[src/rtl/lc3b_regfile_wb.sv]
// LC-3b write-back stage: eight-entry register file with DRMUX steering,
// N/Z/P condition codes and a registered no-destination write error pulse.
module lc3b_regfile_wb #(
    parameter int WIDTH = 16,
    parameter int NREG  = 8
) (
    input  logic             clk,
    input  logic             rst_n,
    input  logic [WIDTH-1:0] bus_in,
    input  logic             ld_reg,
    input  logic             ld_cc,
    input  logic [1:0]       dr_sel,
    input  logic [2:0]       ir_dr,
    input  logic [2:0]       sr1,
    input  logic [2:0]       sr2,
    output logic [WIDTH-1:0] sr1_out,
    output logic [WIDTH-1:0] sr2_out,
    output logic             n,
    output logic             z,
    output logic             p,
    output logic             wr_err
);

    logic [WIDTH-1:0] r_regs [NREG];
    logic             r_n;
    logic             r_z;
    logic             r_p;
    logic             r_wr_err;

    logic [2:0]       w_dest_idx;
    logic             w_dest_vld;
    logic [NREG-1:0]  w_we;
    logic [2:0]       w_cc;

    // {n, z, p} classification of a bus value; exactly one bit is set.
    function automatic logic [2:0] cc_of(input logic [WIDTH-1:0] v);
        logic neg;
        logic zero;
        neg  = v[WIDTH-1];
        zero = (v == '0);
        return {neg, zero, !neg && !zero};
    endfunction

    always_comb begin
        w_dest_idx = ir_dr;
        w_dest_vld = 1'b1;
        case (dr_sel)
            2'b00: w_dest_idx = ir_dr;
            2'b01: w_dest_idx = 3'd7;
            2'b10: w_dest_idx = 3'd6;
            2'b11: w_dest_vld = 1'b0;
        endcase
    end

    always_comb begin
        w_we = '0;
        if (ld_reg && w_dest_vld) begin
            w_we[w_dest_idx] = 1'b1;
        end
    end

    assign w_cc = cc_of(bus_in);

    always_ff @(posedge clk or negedge rst_n) begin
        if (!rst_n) begin
            for (int i = 0; i < NREG; i++) begin
                r_regs[i] <= '0;
            end
        end else begin
            for (int i = 0; i < NREG; i++) begin
                if (w_we[i]) begin
                    r_regs[i] <= bus_in;
                end
            end
        end
    end

    always_ff @(posedge clk or negedge rst_n) begin
        if (!rst_n) begin
            r_n      <= 1'b0;
            r_z      <= 1'b1;
            r_p      <= 1'b0;
            r_wr_err <= 1'b0;
        end else begin
            if (ld_cc) begin
                {r_n, r_z, r_p} <= w_cc;
            end
            r_wr_err <= ld_reg && !w_dest_vld;
        end
    end

    // Read ports see only committed state; no bypass from bus_in.
    assign sr1_out = r_regs[sr1];
    assign sr2_out = r_regs[sr2];
    assign n       = r_n;
    assign z       = r_z;
    assign p       = r_p;
    assign wr_err  = r_wr_err;

endmodule

[config.mk]
export PLATFORM = asap7
export DESIGN_NAME = lc3b_regfile_wb
export DESIGN_NICKNAME = d
export VERILOG_FILES = /design/src/rtl/lc3b_regfile_wb.sv
export SDC_FILE = /design/constraint.sdc
export NUM_CORES = 1
export LEC_CHECK = 0
export ABC_AREA = 1
export BUFFER_PORTS_ARGS = -buffer_cell BUFx2_ASAP7_75t_R
export CORE_MARGIN = 1
export CORE_UTILIZATION = 46
export CORNER = BC
export DETAILED_ROUTE_END_ITERATION = 10
export PLACE_DENSITY = 0.71
export SLEW_MARGIN = 25
export SYNTH_ARGS = -nofsm -noshare
export SYNTH_HDL_FRONTEND = slang
export SYNTH_SLANG_ARGS = --single-unit
[constraint.sdc]
# times in ps, capacitances in fF
create_clock -name clk -period 185 [get_ports clk]
set_clock_uncertainty 20 [all_clocks]
set_input_delay 9.25 -clock clk [delete_from_list [all_inputs] [get_ports clk]]
set_output_delay 9.25 -clock clk [all_outputs]
set_load 2 [all_outputs]
==> flow_summary.yaml, run 1 <==
status:
  outcome: "finished with violations"
  violations: "setup timing"
timing:
  period_needed_ps: 213
  max_freq_ghz: 4.68
  rsz0062_at_grt: "true"
  fin_crit_sh_pct: 115
  slew_violations: 0
  finalSetupViolCount: 32
  max_slew_margin_pct: 65.9
  finalHoldViolCount: 0
  setup_ws_ps: -28.4
  tightestPinTransition_ps: 109
place:
  gp_congestion: 0.577
  dp_hpwl_um: 2660
  dp.cells: 1448
  port_buffers: 66
detailed_routing:
  vias: 12200
  antenna_left: 0
  vias_per_cell: 7.24
  routedWlPerCell_um: 2.38
  dr.pass1.iters: 4
  post-route-drc-count: 0
  drt_iter0_markers: 229
  routed_wl_um: 4000
synthesis:
  synth_cell_types: 29
  yosysSeqAreaShare_pct: 31.2
  synth_area_leaders: "DFFASRHQNx1, NAND3x1, OAI21x1"
  ys_warn_count: 1
  synth_top_area_share_pct: 31.2
  syn_avg_cell_area_um2: 0.142
  syn_inst: 1132
  netlist_area_um2: 160
  ys_ff_latch: 132
  synth_top_cell_by_area: "DFFASRHQNx1"
pwr:
  intPower_w: 0.00281
  p_sw_share_pct: 38.2
  combPwrFrac_pct: 42.2
  vdd_drop_max_uv: 11000
  p_seq_share_pct: 32.3
  power.density_nw_per_um2: 23100
  p_leak_nw: 103
  p_switching_w: 0.00173
  clock_power_share_pct: 25.5
  power_w: 0.00455
global_route:
  grt_pass1_vias: 11200
  grt_usage_pct: 11.6
  grt_pass1_wl_um: 6230
  grt_max_degree: 54
  grt_overflow: 0
cts:
  clk_latency_ps: 64
  clock-sinks: 132
  cts_buffer_depth: 2
  root_buffer: "BUFx4"
  cts_tree: "done"
  clkTransAtPathRegs_ps: 14
  htreeDepth: 4
  cts_buffers: 17
cells_and_area:
  antennaDiodeCount: 0
  nets: 1566
  drive_gt1_share_pct: 36.9
  syn_to_final_growth_pct: 23.0
  stdcell_count: 1684
die:
  pin_count: 67
  die_w_um: 20.7
  initial_core_util_pct: 46.9
  coreArea_um2: 342
  die_area_um2: 427
  die_h_um: 20.7
  row_count: 68
critical_path:
  cpMaxStageDelayCell: "DFFASRHQNx1"
  worst_ep_required_time_ps: 156
  critPathLaunchType: "flip-flop"
  crit_path_max_fanout: 3
  critical_path_class: "reg2out"
  worstPathCellList: "AND2x2 -> AOI211x1 -> OAI21x1 -> NAND2x1 -> BUFx3"
  crit_path_end_kind: "output pin"
  arrival_ps: 184
  critPathBufInv: 1
  crit_family: "flip-flops"
  slowest_delay_ps: 47
run:
  cap_violations: 0
worst_hold_path:
  hold_path.class: "in2reg"
-- placed cells by master (no fill, tap or decap), drive strengths merged --
cell / n
BUF: 390
OAI21: 162
NAND3: 131
AOI211: 98
XOR2: 1
AND3: 1
TIEHI: 132
OA21: 2
NOR2: 7
XNOR2: 1
INV: 127
AO21: 64
NOR3: 5
NAND2: 165
AOI21: 33
DFFASRHQN: 132
OR2: 1
AND2: 96
-- stage by stage --
stage	hold WS, ps	area (um2)	setup TNS (ps)	worst slack, ps	utilization [%]
after floorplan	-36.5	166	0	29.8	-
after global placement	-6.46	175	-5.32	-2.61	51.3
after detailed placement	-6.51	175	-8.57	-4.12	51.3
after CTS	2.00	196	-798	-32.5	57.2
after global routing	2.95	197	-1008	-35.9	57.6
final	3.15	197	-762	-28.4	57.6
-- layout make-up --
type                    count  area, um2
fillers                  1787        145
clock inverters            10      0.860
multi-input cells         767       94.3
clock buffers              22       4.21
well taps                 136       3.97
tie cells                 132       5.77
inverters                 117       5.23
repair buffers            368       32.7
flip-flops and latches    132       50.0
-- flip-flops by register name, summed over array words and instances, names as in the netlist --
register	cells
r_regs	128
n	1
p	1
wr_err	1
z	1
-- cell usage after synthesis, drive strengths merged --
master and n:
AND3 1, AO21 64, NOR2 7, INV 117, AND2 96, OR2 1
OAI21 162, NAND3 131, AOI21 33, NOR3 5, NAND2 165, OA21 2
DFFASRHQN 132, TIEHI 1, XNOR2 1, XOR2 1, AOI211 98, BUF 115
-- worst min-delay path, stage by stage --
cell,delay [ps]
BUFx2,10
BUFx2,12
BUFx2,12
BUFx2,17
BUFx3,16
NAND3x1,12
NAND2x1,7
-- worst paths after layout --
check                                start          to  slack [ps]  cells after the start
worst max-delay path            r_regs[69]  sr2_out[5]         -28                      5
worst min-delay path            bus_in[15]  r_regs[15]           3                      7
worst max register to register  r_regs[81]  r_regs[81]          47                      5
worst min register to register  r_regs[72]  r_regs[72]          29                      3
max in group asynchronous            rst_n  r_regs[38]          85                      8
min in group asynchronous            rst_n  r_regs[51]          10                      8
-- cells by family after synthesis --
logic type	synth area share, %
xor gates and xnor gates	0.200
other	0.0273
buffers and inverters	9.93
DFF	31.2
AOI/OAI and AO/OA	28.8
and+or+nand+nor	29.9
-- metal layers --
layer | vias up | global-route usage, % | wire length (um)
M7 | - | 0 | 0
M6 | 0 | 0 | 0
M5 | 2 | 2.36 | 86
M4 | 72 | 2.15 | 410
M3 | 807 | 23.8 | 2050
M2 | 6881 | 28.0 | 1450
M1 | 4436 | - | -
-- power groups by stage --
stage               registers (W)  logic, W  clock network, W
finish                    0.00147   0.00192           0.00116
global route              0.00148   0.00200           0.00119
CTS                       0.00147   0.00188           0.00116
detailed placement        0.00154   0.00153                 0
global placement          0.00153   0.00151                 0
floorplan                 0.00149   0.00132                 0
-- what timing repair did --
action,4_1_cts,5_1_grt
hold buffers,120,0
endpoints found under the hold margin,264,0
cloned,0,1
setup endpoints to repair,32,33
setup buffers,68,15
gates resized for setup,32,2
pin swaps,73,31
Note: power is estimated with default switching activity, not from simulation.
==> run 2, diff against run 1 <==
- SKIP_CTS_REPAIR_TIMING: not set -> 1
- clock period: 185 -> 220 ps (I/O delays scaled with it)
==> flow_summary.yaml, run 2 (synthesis gave the netlist of run 1 again) <==
status:
  outcome: "finished with violations"
  violations: "hold timing"
global_route:
  grt_pass1_wl_um: 5850
  grt_overflow: 0
  grt_pass1_vias: 10300
  grtUsagem4_pct: 2.41
  grt-busiest-layer: "M2"
  grt_usage_pct: 11.0
  grt_max_degree: 65
  use_m3_pct: 23.2
  use_m2_pct: 25.4
timing:
  holdWs_ps: -0.280
  max_slew_margin_pct: 60.9
  max_freq_ghz: 4.58
  finalSetupViolCount: 0
  slew_violations: 0
  setup_ws_ps: 1.79
  rsz0062_at_grt: "true"
  finalHoldViolCount: 1
  tightestPinTransition_ps: 125
  fin_crit_sh_pct: 99.2
  period_needed_ps: 218
pwr:
  clock_power_share_pct: 26.5
  p_sw_share_pct: 37.5
  vdd_drop_max_uv: 6500
  combPwrFrac_pct: 40.0
  p_seq_share_pct: 33.5
  p_leak_nw: 97.1
  power.density_nw_per_um2: 19600
  intPower_w: 0.00234
  power_w: 0.00374
  p_switching_w: 0.00140
critical_path:
  cp-endpoint: "sr2_out[0]"
  worstPathCellList: "AO21x1 -> AOI21x1 -> OAI21x1 -> NAND2x1 -> BUFx3"
  reg2reg_depth: 5
  slowest_delay_ps: 47
  worst_ep_required_time_ps: 189
  reg2reg_slack_ps: 82
  crit_path_max_fanout: 3
  worst-path-stages: 5
  crit_family: "flip-flops"
  cpMaxStageDelayCell: "DFFASRHQNx1"
  crit_path_end_kind: "output pin"
  critical_path_class: "reg2out"
  arrival_ps: 187
  critPathLaunchType: "flip-flop"
  rr_endpoint: "r_regs[82]"
  critPathLaunch: "r_regs[0]"
  r2r_start: "r_regs[82]"
  critPathBufInv: 1
cts:
  root_buffer: "BUFx4"
  clkTransAtPathRegs_ps: 13
  cts_buffers: 17
  cts_tree: "done"
  htreeDepth: 4
  clk_latency_ps: 62
  clock-sinks: 132
  cts_buffer_depth: 2
die:
  coreArea_um2: 342
  row_count: 68
  pin_count: 67
  die_h_um: 20.7
  initial_core_util_pct: 46.9
  die_w_um: 20.7
  die_area_um2: 427
detailed_routing:
  vias: 11900
  post-route-drc-count: 0
  routed_wl_um: 3990
  antenna_left: 0
  drt_iter0_markers: 175
  vias_per_cell: 7.36
  routedWlPerCell_um: 2.46
  dr.pass1.iters: 4
place:
  dp_slack_ps: 23.4
  dp_hpwl_um: 2440
  gp_congestion: 0.562
  port_buffers: 66
cells_and_area:
  largest_reg_flops: 128
  antennaDiodeCount: 0
  syn_to_final_growth_pct: 18.9
  layout_common_cells: "OAI21x1, BUFx2, NAND2x1"
  final_common_cell: "OAI21x1"
  drive_gt1_share_pct: 34.2
  nets: 1503
  utilization_pct: 55.7
  top_register: "r_regs"
run:
  cap_violations: 0
worst_hold_path:
  hold_path.class: "in2async"
==> run 2: cell count changes in the layout (fill, tap and decap cells not counted), sizes merged <==
| cell | change |
|---|---|
| BUF | -59 |
| INV | -4 |
==> run 2: how the worst min path moves through the flow <==
stage,from,cells after the start,endpoint
after floorplan,rst_n,0,z
after global placement,rst_n,1,p
after detailed placement,rst_n,1,p
after CTS,rst_n,1,p
after global routing,rst_n,6,p
final,rst_n,6,p
==> run 2: power groups by stage <==
stage	Sequential [W]	Clock (W)	Combinational [W]
floorplan	0.00126	0	0.00111
global placement	0.00128	0	0.00124
detailed placement	0.00129	0	0.00126
CTS	0.00127	0.000993	0.00126
global route	0.00127	0.00102	0.00157
finish	0.00125	0.000990	0.00150
==> run 2: area by class of cell <==
class                      instances  area [um2]
tap                              136        3.97
inverter                         117        5.23
fill                            1774         152
clock buffer                      26        4.75
sequential                       132        50.0
tie                              132        5.77
multi-input combinational        767        94.3
clock inverter                     6       0.481
timing repair buffer             305        26.0
==> run 2: worst register-to-register path: stages (launching register included) <==
cell and delay (ps):
DFFASRHQNx1 47, BUFx3 18, INVx1 7, OAI21x1 9, NAND2x1 11, BUFx2 14
==> run 2: routing by layer <==
layer	vias up	wire (um)
M3	788	2100
M5	0	67
M1	4310	-
M4	69	425
M7	-	0
M2	6758	1400
M6	0	0
==> run 2: stage by stage <==
stage | instance area, um2 | setup TNS, ps | std cells | hold WS [ps]
floorplan | 166 | 0 | 1263 | -34.8
global placement | 171 | 0 | 1411 | 3.21
detailed placement | 171 | 0 | 1411 | 2.97
CTS | 176 | -13.8 | 1443 | -64.4
global route | 191 | -62.7 | 1621 | 1.09
finish | 191 | 0 | 1621 | -0.280
==> run 3, diff against run 2 <==
- SETUP_SLACK_MARGIN: not set -> 2.0
==> flow_summary.yaml, run 3 (synthesis gave the netlist of run 1 again) <==
status:
  outcome: "finished with violations"
  violations: "hold timing"
cells_and_area:
  drive_gt1_share_pct: 34.3
  layout_common_cells: "OAI21x1, BUFx2, NAND2x1"
  syn_to_final_growth_pct: 19.0
  utilization_pct: 55.7
  largest_reg_flops: 128
  nets: 1504
  final_common_cell: "OAI21x1"
  top_register: "r_regs"
  antennaDiodeCount: 0
  design_area_um2: 191
detailed_routing:
  antenna_left: 0
  post-route-drc-count: 0
  vias: 11900
  drt_iter0_markers: 179
  dr.pass1.iters: 4
  routedWlPerCell_um: 2.46
  routed_wl_um: 4000
  vias_per_cell: 7.33
timing:
  finalSetupViolCount: 0
  rsz0062_at_grt: "true"
  period_needed_ps: 217
  tns_ps: 0
  slew_violations: 0
  max_freq_ghz: 4.61
  holdWs_ps: -0.613
  fin_crit_sh_pct: 98.5
  finalHoldViolCount: 1
  max_slew_margin_pct: 61.3
  tightestPinTransition_ps: 124
critical_path:
  r2r_start: "r_regs[82]"
  worst_ep_required_time_ps: 189
  crit_path_max_fanout: 3
  critical_path_class: "reg2out"
  reg2reg_depth: 5
  crit_path_end_kind: "output pin"
  rr_endpoint: "r_regs[82]"
  critPathLaunchType: "flip-flop"
  arrival_ps: 186
  reg2reg_slack_ps: 83
cts:
  root_buffer: "BUFx4"
  cts_buffer_depth: 2
  clock-sinks: 132
  htreeDepth: 4
  clk_latency_ps: 63
  cts_buffers: 17
  clkTransAtPathRegs_ps: 14
  cts_tree: "done"
die:
  row_count: 68
  initial_core_util_pct: 46.9
  die_h_um: 20.7
  die_area_um2: 427
  die_w_um: 20.7
  coreArea_um2: 342
  pin_count: 67
pwr:
  p_leak_nw: 97.3
  power.density_nw_per_um2: 19600
  power_w: 0.00374
  vdd_drop_max_uv: 6500
global_route:
  grt_overflow: 0
  grt_pass1_wl_um: 5850
  grt_pass1_vias: 10300
  grt_usage_pct: 11.0
  grt_max_degree: 65
place:
  port_buffers: 66
  dpl_cell_area_um2: 171
  dp_hpwl_um: 2440
  gp_congestion: 0.562
worst_hold_path:
  hold_path.class: "in2async"
run:
  cap_violations: 0
## run 3: changes by cell type in the layout (fill, tap and decap cells not counted), sizes merged
cell  delta
BUF      +1
## run 3: through the flow
| step | instances | hold slack, ps | setup WS [ps] |
|---|---|---|---|
| floorplan | 1263 | -34.8 | 63.0 |
| detailed placement | 1411 | 2.97 | 23.4 |
| CTS | 1443 | -64.4 | -2.63 |
| finish | 1622 | -0.613 | 3.19 |
| global route | 1622 | 1.09 | -5.70 |
| global placement | 1411 | 3.21 | 25.3 |
## run 3: worst max path at each step
| stage | startpoint | end | slack (ps) | cells after the start |
|---|---|---|---|---|
| global placement | dr_sel[0] | r_regs[25] | 25 | 6 |
| CTS | r_regs[88] | sr2_out[8] | -3 | 5 |
| finish | r_regs[0] | sr2_out[0] | 3 | 5 |
| detailed placement | dr_sel[0] | r_regs[25] | 23 | 6 |
| floorplan | dr_sel[1] | r_regs[23] | 63 | 6 |
| global route | r_regs[0] | sr2_out[0] | -6 | 5 |
## run 3: layout make-up
type / instances / area [um2]
Clock buffer: 26 / 4.75
Clock inverter: 6 / 0.481
Inverter: 117 / 5.23
Fill cell: 1774 / 151
Tap cell: 136 / 3.97
Timing Repair Buffer: 306 / 26.1
Multi-Input combinational cell: 767 / 94.3
Sequential cell: 132 / 50.0
Tie cell: 132 / 5.77
## run 3: per-layer routing
metal,routed length (um),vias up,share of wire [%],GRT usage (%)
M6,0,0,0,0
M1,-,4312,-,-
M7,0,-,0,0
M4,431,77,11,2.41
M2,1400,6729,35,25.4
M3,2100,764,53,23.2
M5,69,0,1.7,2.17
## run 3: where the power goes
part	leakage [nW]	internal [W]	total, W	switching (W)
Clock	4.75	0.000602	0.000988	0.000386
Combinational	77.7	0.000687	0.00150	0.000815
Sequential	14.8	0.00105	0.00125	0.000201
## run 3: critical path: stages, from the launching register on
cell and delay, ps:
DFFASRHQNx1 47, AO21x1 22, AOI21x1 11, OAI21x1 9
NAND2x1 16, BUFx3 17
